File: config.mk
export PLATFORM = asap7
export DESIGN_NAME = gpio_pattern_select
export DESIGN_NICKNAME = d
export VERILOG_FILES = /design/src/rtl/projector_pkg.sv /design/src/rtl/gpio_sync.sv /design/src/rtl/gpio_pattern_select.sv
export SDC_FILE = /design/constraint.sdc
export NUM_CORES = 1
export LEC_CHECK = 0
export ABC_CLOCK_PERIOD_IN_PS = 320
export BUFFER_PORTS_ARGS = -buffer_cell BUFx4_ASAP7_75t_R
export CAP_MARGIN = 10
export CORE_ASPECT_RATIO = 1.2
export CORE_UTILIZATION = 24
export CORNER = BC
export DETAILED_ROUTE_END_ITERATION = 16
export GPL_TIMING_DRIVEN = 0
export SYNTH_ARGS = -nofsm -noshare
export SYNTH_HDL_FRONTEND = slang
export SYNTH_SLANG_ARGS = --single-unit
export TNS_END_PERCENT = 1
File: constraint.sdc
# times in ps, capacitances in fF
create_clock -name clk25MHz -period 320 [get_ports clk25MHz]
set_input_delay 0 -clock clk25MHz [delete_from_list [all_inputs] [get_ports clk25MHz]]
set_output_delay 0 -clock clk25MHz [all_outputs]
set_load 2 [all_outputs]
File: src/rtl/projector_pkg.sv
// Types and constants shared by the GPIO pattern-select front end and the
// pattern renderer.
package projector_pkg;

   typedef enum logic [1:0] {
      MODE_VERTICAL   = 2'd0,
      MODE_HORIZONTAL = 2'd1,
      MODE_SMILEY     = 2'd2
   } mode_t;

   localparam logic [2:0] CODE_VERTICAL   = 3'b000;
   localparam logic [2:0] CODE_HORIZONTAL = 3'b111;
   localparam logic [2:0] CODE_SMILEY     = 3'b010;

   typedef enum logic [1:0] {
      STABLE,
      SETTLING,
      PENDING
   } sel_state_t;

   function automatic logic code_valid(input logic [2:0] code);
      return (code == CODE_VERTICAL) || (code == CODE_HORIZONTAL) ||
             (code == CODE_SMILEY);
   endfunction

   // Invalid codes map to VERTICAL but are never committed.
   function automatic mode_t code_to_mode(input logic [2:0] code);
      case (code)
         CODE_HORIZONTAL: return MODE_HORIZONTAL;
         CODE_SMILEY:     return MODE_SMILEY;
         default:         return MODE_VERTICAL;
      endcase
   endfunction

endpackage

File: src/rtl/gpio_sync.sv
// Per-bit multi-flop synchroniser for asynchronous GPIO pins.
module gpio_sync #(
   parameter int WIDTH  = 3,
   parameter int STAGES = 2
) (
   input  logic             clk25MHz,
   input  logic             reset,
   input  logic [WIDTH-1:0] d,
   output logic [WIDTH-1:0] q
);

   for (genvar i = 0; i < WIDTH; i++) begin : g_bit
      logic [STAGES-1:0] chain;

      always_ff @(posedge clk25MHz or posedge reset) begin
         if (reset) chain <= '0;
         else       chain <= {chain[STAGES-2:0], d[i]};
      end

      assign q[i] = chain[STAGES-1];
   end

endmodule

File: src/rtl/gpio_pattern_select.sv
// Synchronises and debounces the pattern-select pins, then commits the
// decoded pattern mode only on a frame boundary.
module gpio_pattern_select
   import projector_pkg::*;
#(
   parameter int SYNC_STAGES     = 2,
   parameter int DEBOUNCE_CYCLES = 250000,
   parameter int CNT_W           = 18
) (
   input  logic       clk25MHz,
   input  logic       reset,
   input  logic [2:0] gpio_in,
   input  logic       frame_start,
   output logic [1:0] mode,
   output logic       mode_valid,
   output logic       mode_update,
   output logic [2:0] stable_code
);

   localparam logic [CNT_W-1:0] CNT_LAST = CNT_W'(DEBOUNCE_CYCLES - 1);

   logic [2:0]       sync_code;
   logic [2:0]       candidate;
   logic [CNT_W-1:0] cnt;
   mode_t            mode_q;
   sel_state_t       state;

   gpio_sync #(
      .WIDTH  (3),
      .STAGES (SYNC_STAGES)
   ) u_sync (
      .clk25MHz (clk25MHz),
      .reset    (reset),
      .d        (gpio_in),
      .q        (sync_code)
   );

   // Reset lands in SETTLING with candidate 000, so an idle 000 input is
   // still debounced and committed like any other code.
   always_ff @(posedge clk25MHz or posedge reset) begin
      if (reset) begin
         state       <= SETTLING;
         candidate   <= 3'b000;
         cnt         <= '0;
         stable_code <= 3'b000;
         mode_q      <= MODE_VERTICAL;
         mode_valid  <= 1'b0;
         mode_update <= 1'b0;
      end else begin
         mode_update <= 1'b0;
         case (state)
            STABLE: begin
               if (sync_code != stable_code) begin
                  candidate <= sync_code;
                  cnt       <= '0;
                  state     <= SETTLING;
               end
            end
            SETTLING: begin
               if (sync_code != candidate) begin
                  candidate <= sync_code;
                  cnt       <= '0;
               end else if (cnt == CNT_LAST) begin
                  stable_code <= candidate;
                  if (code_valid(candidate) &&
                      ((code_to_mode(candidate) != mode_q) || !mode_valid))
                     state <= PENDING;
                  else
                     state <= STABLE;
               end else begin
                  cnt <= cnt + 1'b1;
               end
            end
            PENDING: begin
               // An input change outranks a coincident frame_start.
               if (sync_code != stable_code) begin
                  candidate <= sync_code;
                  cnt       <= '0;
                  state     <= SETTLING;
               end else if (frame_start) begin
                  mode_q      <= code_to_mode(stable_code);
                  mode_valid  <= 1'b1;
                  mode_update <= 1'b1;
                  state       <= STABLE;
               end
            end
            default: state <= SETTLING;
         endcase
      end
   end

   assign mode = mode_q;

endmodule
Word level (Yosys, flattened, before mapping)
Index checks and enable logic that the tools add are counted.
Cells by class
  add/sub/neg operators: 1
  divide/modulo/power cells: 0
  magnitude comparators: 0
  equal/unequal tests: 17
  shifts and indexed selects: 0
  mux-type cells: 22
  $mul: 0
  bitwise logic cells: 2
  reduce and logical (&&, ||, !) cells: 14
Operator list (count)
  $mux W18: 3
  $pmux W18 S2: 1
  $add A18 B1 Y18 const B: 1
  $eq A18 B18 Y1 const B: 1
  $mux W2: 9
  $reduce_and A3 Y1: 4
  $ne A2 B2 Y1 const B: 4
  $pmux W2 S2: 2
  $eq A3 B2 Y1 const B: 2
  $eq A3 B3 Y1 const B: 2
  $mux W3: 2
  $ne A3 B3 Y1: 2
  $ne A3 B3 Y1 const B: 2
  $pmux W2 S3: 1
  $pmux W3 S2: 1
  $reduce_and A4 Y1: 1
  $logic_not A3 Y1: 1
  $logic_or A1 B1 Y1: 3
  $mux W1: 3
  $eq A2 B1 Y1 const B: 1
  $eq A2 B2 Y1 const B: 1
  $logic_not A2 Y1: 1
  $ne A2 B1 Y1 const B: 1
  $ne A2 B2 Y1: 1
  other kinds (5): 6
Word-level totals
  memory bits (writable): 0
  memories: 0
  output and inout bits: 7
  bits in latches: 0
  word-level logic and storage cells: 66
  memory bits (read-only): 0
  input port bits: 6
  flip-flop bits (word level): 36

Depth between registers and ports, before layout
Gate-level depths: netlist (run 1).
  depth in word-level cells: 12
  gate-level depth with buffers: 8
  depth with buffers taken out: 7

Cells and area by module
A second synthesis (run 1) with hierarchy kept.
Second synthesis, totals
  cell total of the unflattened synthesis: 195
  area, all modules: 28.373 µm²
By module, submodules not included
  gpio_pattern_select: area an instance 25.325 µm², seq. area each 11.372 µm², times used 1, cells an instance 178
  gpio_sync: area an instance 3.047 µm², seq. area each 2.274 µm², times used 1, cells an instance 17

Worst setup path after synthesis (run 1)
No wires, ideal clock.
  kind: flip-flop to flip-flop
  start point: reg cnt[0]
  end point: reg cnt[9]
  slack: 59.3 ps
  buffers on the path: 1
  clock period less this slack: 260.7 ps
  data arrival time: 245.9 ps
  library setup time: 14.8 ps
  cell stages (with the launch flop): 7
  cells stage by stage: DFFASRHQNx1 -> OR4x1 -> OR5x1 -> OR4x1 -> AOI22x1 -> BUFx2 -> OA211x2
On the way
  word-level cells in the longest chain between the ends: 4
  elaborated cells between the ends (all ways): 7
Ends and longest elaborated chain
  start, declared: RTL line gpio_pattern_select.sv:24  | logic [CNT_W-1:0] cnt;
  start signal, assigned: RTL line gpio_pattern_select.sv:71  | cnt <= cnt + 1'b1;
  $add A18 B1 Y18: RTL line gpio_pattern_select.sv:71
  $mux W18: RTL line gpio_pattern_select.sv:63  | end else if (cnt == CNT_LAST) begin
  $mux W18: RTL line gpio_pattern_select.sv:60  | if (sync_code != candidate) begin
  $pmux W18 S2: RTL line gpio_pattern_select.sv:51  | case (state)
Several ways; a longest one is shown, not always the timed one. The select of a mux whose other input is x is not followed.
A chain may end at the register's enable or synchronous reset.

Worst setup path after layout (run 1)
Same ends and word-level chain as after synthesis.

==> out/results.txt, run 1 <==
M4 wire length: 23 um
headroom to the max-slew limit: 0.296
std cell rows: 43
clock-pin slew on the worst setup and hold paths: 17 ps
Critical Path AT: 315 ps
Worst Path Max Fanout: 10
gr usage total: 0.0389
Netlist cell types: 24
Fmax achieved: 3.49 GHz
die area: 161 um2
min Tclk post-route: 286 ps
diode count: 0
DR DRC count: 0
1st-iter DRT viols: 45
share of layout cells above drive strength 1: 0.291
total CTS buffers: 5
PortBufs: 12
end-of-flow core utilization: 0.306
initial core utilization: 0.243
Hold WC Path Type: input pin to flip-flop
gr ovfl total: 0
skew final: 2.99 ps
status: finished clean
max-slew violations: 0
final wirelength: 478 um
overall power: 0.298 mW
Synth Cell Area: 27.4 um2
final setup vio count: 0
sequential-to-total area share from yosys stat: 0.499
wl on M2: 189 um
Worst Path Required: 348 ps
Wirelength per Cell: 1.41 um
Critical path origin: cnt[0]
vias in the first global route: 1725
HPWL after DPL: 339 um
CTS root buf: BUFx4
most frequent cells in the layout: 36 x DFFASRHQNx1, 36 x TIEHIx1, 28 x INVx1, 20 x BUFx2, 17 x BUFx4
max_cap viols: 0
worst hold start: frame_start
Die X: 11.7 um
Crit Path Category: flip-flop to flip-flop
synth-to-layout area growth: 26.4%
Sink Count: 36
DR vias/cell: 5.46
Worst Tran Pin Value: 225 ps
CTS tree: done
filler instances: 538
Peak supply drop: 2.50 mV
warnings from Yosys: 1
first-pass GRT wire length: 808 um
DRT antenna net count: 0
post-synthesis instance total: 185
Bufs on Longest Clock Path: 2
Startpoint Class: flip-flop
Die Y: 13.7 um
leakage power: 16.6 nW
Pre-Repair DR Iteration Count: 2
# IOs: 13
Pwr Density: 8610 mW/mm2
#FFs+latches synth: 36
Placer Congestion: 0.521
WL M3: 249 um
largest net degree at the start of global routing: 37
routed vias: 1857
fin nets: 259
Fin. Hold Viols: 0
Worst setup EP type: flip-flop
Skew-Pair Late Insertion Delay: 43 ps
Syn Area/Cell: 0.148 um2
reg-to-reg startpoint: cnt[0]
unrepaired setup endpoints after global routing: false
setup TNS: 0 ps
Tcrit/Tclk final: 0.895
Core Box Area: 113 um2
H-tree lvl count: 2
[critical path, stage by stage (launching register included)]
cell         delay [ps]
DFFASRHQNx1          58
OR4x1                39
OR5x1                40
OR4x1                36
AOI22x1              39
BUFx2                33
OA211x2              24
[final timing paths]
path	to	slack (ps)	cells after the start
setup / recovery	cnt[9]	34	6
min in group asynchronous	stable_code[0]	21	2
max in group asynchronous	state[0]	226	2
hold reg to reg	u_sync.g_bit[0].chain[1]	31	1
hold / removal	mode_valid	2	4
setup reg to reg	cnt[9]	34	6
[flip-flops by register name, indices dropped and copies added (netlist names)]
name,count
candidate,3
cnt,18
mode,2
mode_update,1
mode_valid,1
stable_code,3
state,2
u_sync.g_bit.chain,6
[synth_stat cells]
| cell type | instances | area share |
|---|---|---|
| OR3x1 | 14 | 0.045 |
| AND4x1 | 2 | 0.0075 |
| AND2x2 | 2 | 0.0064 |
| INVx1 | 28 | 0.045 |
| AOI22x1 | 2 | 0.011 |
| BUFx2 | 6 | 0.016 |
| AOI21x1 | 1 | 0.0043 |
| TIEHIx1 | 1 | 0.0016 |
| XOR2x2 | 6 | 0.035 |
| AND5x1 | 1 | 0.0043 |
| NOR2x1 | 4 | 0.013 |
| BUFx6f | 1 | 0.0053 |
| OA211x2 | 10 | 0.043 |
| OA21x2 | 10 | 0.037 |
| AO21x1 | 9 | 0.029 |
| DFFASRHQNx1 | 36 | 0.50 |
| OR2x2 | 5 | 0.016 |
| NOR3x1 | 3 | 0.018 |
| OAI21x1 | 14 | 0.060 |
| AO22x1 | 1 | 0.0048 |
| NAND2x1 | 13 | 0.042 |
| OR4x1 | 6 | 0.022 |
| OR5x1 | 5 | 0.021 |
| AND3x1 | 5 | 0.016 |
[per-layer routing]
metal | part of all wire | global-route usage
M7 | 0 | 0
M6 | 0 | 0
M5 | 0.033 | 0.0168
M4 | 0.048 | 0.0133
M3 | 0.52 | 0.0779
M2 | 0.40 | 0.0822
[power by group]
part	switching, mW	leakage [nW]	internal, mW
Clock	0.0592	0.734	0.0670
Sequential	0.00576	3.82	0.114
Combinational	0.0284	12.0	0.0238
[layout make-up]
cell class	count	area [um2]	area share
Timing Repair Buffer	26	2.25	0.0649
Clock buffer	7	0.860	0.0249
Buffer	7	0.583	0.0169
Tap cell	86	2.51	0.0725
Sequential cell	36	13.6	0.395
Inverter	28	1.22	0.0354
Tie cell	36	1.57	0.0455
Multi-Input combinational cell	113	11.9	0.343
Clock inverter	1	0.0729	0.00211
[repair_timing]
action | 4_1_cts | 5_1_grt
hold buffers | 14 | 0
resized for setup | 0 | 0
hold endpoints to repair | 8 | 0
setup buffers | 0 | 0
[logic make-up (layout without fill, tap and decap cells)]
logic type | after synthesis | in the layout | share of synthesized area
XOR/XNOR | 6 | 6 | 0.0352
AO/OA/AOI/OAI | 47 | 47 | 0.188
buffers and inverters | 35 | 69 | 0.0661
flip-flops | 36 | 36 | 0.499
other | 1 | 36 | 0.00160
AND/OR/NAND/NOR | 60 | 60 | 0.210
[stage by stage]
stage / instance area [um2] / cells / setup slack (ps) / hold slack, ps
3_5_place_dp: 32.6 / 318 / 36.6 / 6.30
6_report: 34.6 / 340 / 33.7 / 1.67
5_1_grt: 34.6 / 340 / 25.9 / 2.38
2_1_floorplan: 28.9 / 220 / 59.3 / -9.97
3_3_place_gp: 32.6 / 318 / 37.9 / 6.29
4_1_cts: 34.6 / 340 / 34.2 / 1.90
(Power assumes the default switching activity.)
==> run 2, diff against run 1 <==
--- a/config.mk
+++ b/config.mk
@@ -13,6 +13,7 @@
 export CORNER = BC
 export DETAILED_ROUTE_END_ITERATION = 16
 export GPL_TIMING_DRIVEN = 0
+export PLACE_DENSITY = 0.49
 export SYNTH_ARGS = -nofsm -noshare
 export SYNTH_HDL_FRONTEND = slang
 export SYNTH_SLANG_ARGS = --single-unit
==> run 2 against run 1 <==
  * Sequential power about the same
  * Wire length increased by 3.3%
  * Highest routed layer unchanged
  * Core utilization decreased by 0.15 points
==> out/results.txt, run 2 (synthesized netlist as in run 1, its figures left out) <==
min Tclk post-route: 290 ps
Tcrit/Tclk final: 0.907
post-place setup slack: 34.8 ps
synth-to-layout area growth: 25.7%
WL M3: 258 um
DR DRC count: 0
1st-iter DRT viols: 28
Die Y: 13.7 um
DR vias/cell: 5.47
final setup vio count: 0
first-pass GRT wire length: 847 um
Worst path top cell family by delay: simple AND/OR/NAND/NOR gates
most used cell, CP: OR4x1
Skew-Pair Late Insertion Delay: 42 ps
total CTS buffers: 5
Bufs on Longest Clock Path: 2
setup repair bufs after CTS: 0
Hold WC Path Type: input pin to flip-flop
routed vias: 1860
max-slew violations: 0
R2R Setup Slk: 30 ps
clock-pin slew on the worst setup and hold paths: 17 ps
fin nets: 259
Crit Path Category: flip-flop to flip-flop
leakage power: 16.4 nW
DRT antenna net count: 0
Top Registers: cnt: 18 flops, u_sync.g_bit.chain: 6 flops
most frequent cells in the layout: 36 x DFFASRHQNx1, 36 x TIEHIx1, 28 x INVx1, 22 x BUFx2, 17 x BUFx4
Worst setup EP type: flip-flop
Fin. Hold Viols: 0
R2R depth: 6
wl on M2: 200 um
max incr delay on CP: 59 ps
CP Buf/Inv Count: 1
Die X: 11.7 um
final wirelength: 494 um
vias in the first global route: 1749
highest metal used: M5
gr usage total: 0.0415
Worst Tran Pin Value: 225 ps
H-tree lvl count: 2
headroom to the max-slew limit: 0.295
Hold Crit Depth: 4
status: finished clean
worst hold start: frame_start
initial core utilization: 0.243
skew final: 2.96 ps
HPWL after DPL: 348 um
Sink Count: 36
Critical Path AT: 319 ps
max_cap viols: 0
unrepaired setup endpoints after global routing: false
Startpoint Class: flip-flop
Fmax achieved: 3.45 GHz
FF-to-FF End: cnt[9]
PortBufs: 12
# IOs: 13
Biggest register: cnt
Peak supply drop: 2.58 mV
CP max stage cell: DFFASRHQNx1
share of layout cells above drive strength 1: 0.291
flip-flop count of the largest register after layout: 18
setup TNS: 0 ps
worst setup margin: 29.8 ps
die area: 161 um2
Layout Cells excl Fill: 340
Hold Path End: mode_valid
diode count: 0
M4 wire length: 17 um
# resized after CTS: 0
Wirelength per Cell: 1.45 um
Core Box Area: 113 um2
CTS tree: done
CP Cell Sequence: OR4x1 -> OR5x1 -> OR4x1 -> AOI22x1 -> BUFx2 -> OA211x2
Pre-Repair DR Iteration Count: 2
Placer Congestion: 0.502
Worst Path Max Fanout: 10
Worst Path Required: 349 ps
largest net degree at the start of global routing: 37
std cell rows: 43
reg-to-reg startpoint: cnt[0]
dpl cells: 318
gr ovfl total: 0
CTS root buf: BUFx4
Pwr Density: 8100 mW/mm2
[run 2: cell types whose count changed in the layout (fill, tap and decap cells not counted)]
| cell | change |
|---|---|
| INVx3 | -1 |
| INVx5 | +1 |
| BUFx8 | -2 |
| BUFx2 | +2 |
[run 2: how the worst max path moves through the flow]
stage | startpoint | endpoint | slack [ps] | depth (start not counted)
after floorplan | cnt[0] | cnt[9] | 59 | 6
after global placement | cnt[0] | cnt[9] | 33 | 6
after detailed placement | cnt[0] | cnt[9] | 35 | 6
after CTS | cnt[0] | cnt[9] | 31 | 6
after global routing | cnt[0] | cnt[9] | 21 | 6
final | cnt[0] | cnt[9] | 30 | 6
[run 2: cell type report]
type / count / area (um2)
plain buffers: 7 / 0.583
flip-flops and latches: 36 / 13.6
clock inverters: 1 / 0.102
inverters: 28 / 1.22
repair buffers: 26 / 2.25
fillers: 571 / 78.4
tie cells: 36 / 1.57
multi-input cells: 113 / 11.9
well taps: 86 / 2.51
clock buffers: 7 / 0.656
[run 2: metrics by stage]
stage               hold slack [ps]  utilization  area (um2)  total power, mW
floorplan                     -9.97            -        28.9            0.164
CTS                            1.26        0.305        34.4            0.283
global route                   2.10        0.305        34.4            0.292
detailed placement             6.28        0.289        32.6            0.171
global placement               6.28        0.289        32.6            0.171
finish                         1.67        0.305        34.4            0.279
[run 2: power by group]
group / switching [mW] / internal (mW) / total (mW)
Clock: 0.0591 / 0.0479 / 0.107
Sequential: 0.00586 / 0.114 / 0.119
Combinational: 0.0284 / 0.0238 / 0.0522
[run 2: worst register-to-register path, stage by stage (launching register included)]
cell	delay (ps)
DFFASRHQNx1	59
OR4x1	40
OR5x1	40
OR4x1	36
AOI22x1	40
BUFx2	38
OA211x2	25
[run 2: routing by layer]
metal / vias up / GRT usage
M7: - / 0
M6: 0 / 0
M5: 0 / 0.0198
M4: 16 / 0.0106
M3: 45 / 0.0863
M2: 1065 / 0.0856
M1: 734 / -
[run 2: what timing repair did]
| item | in CTS | in global routing |
|---|---|---|
| hold buffers | 14 | 0 |
| hold endpoints to repair | 8 | 0 |
| endpoints found under the setup margin | 0 | 0 |
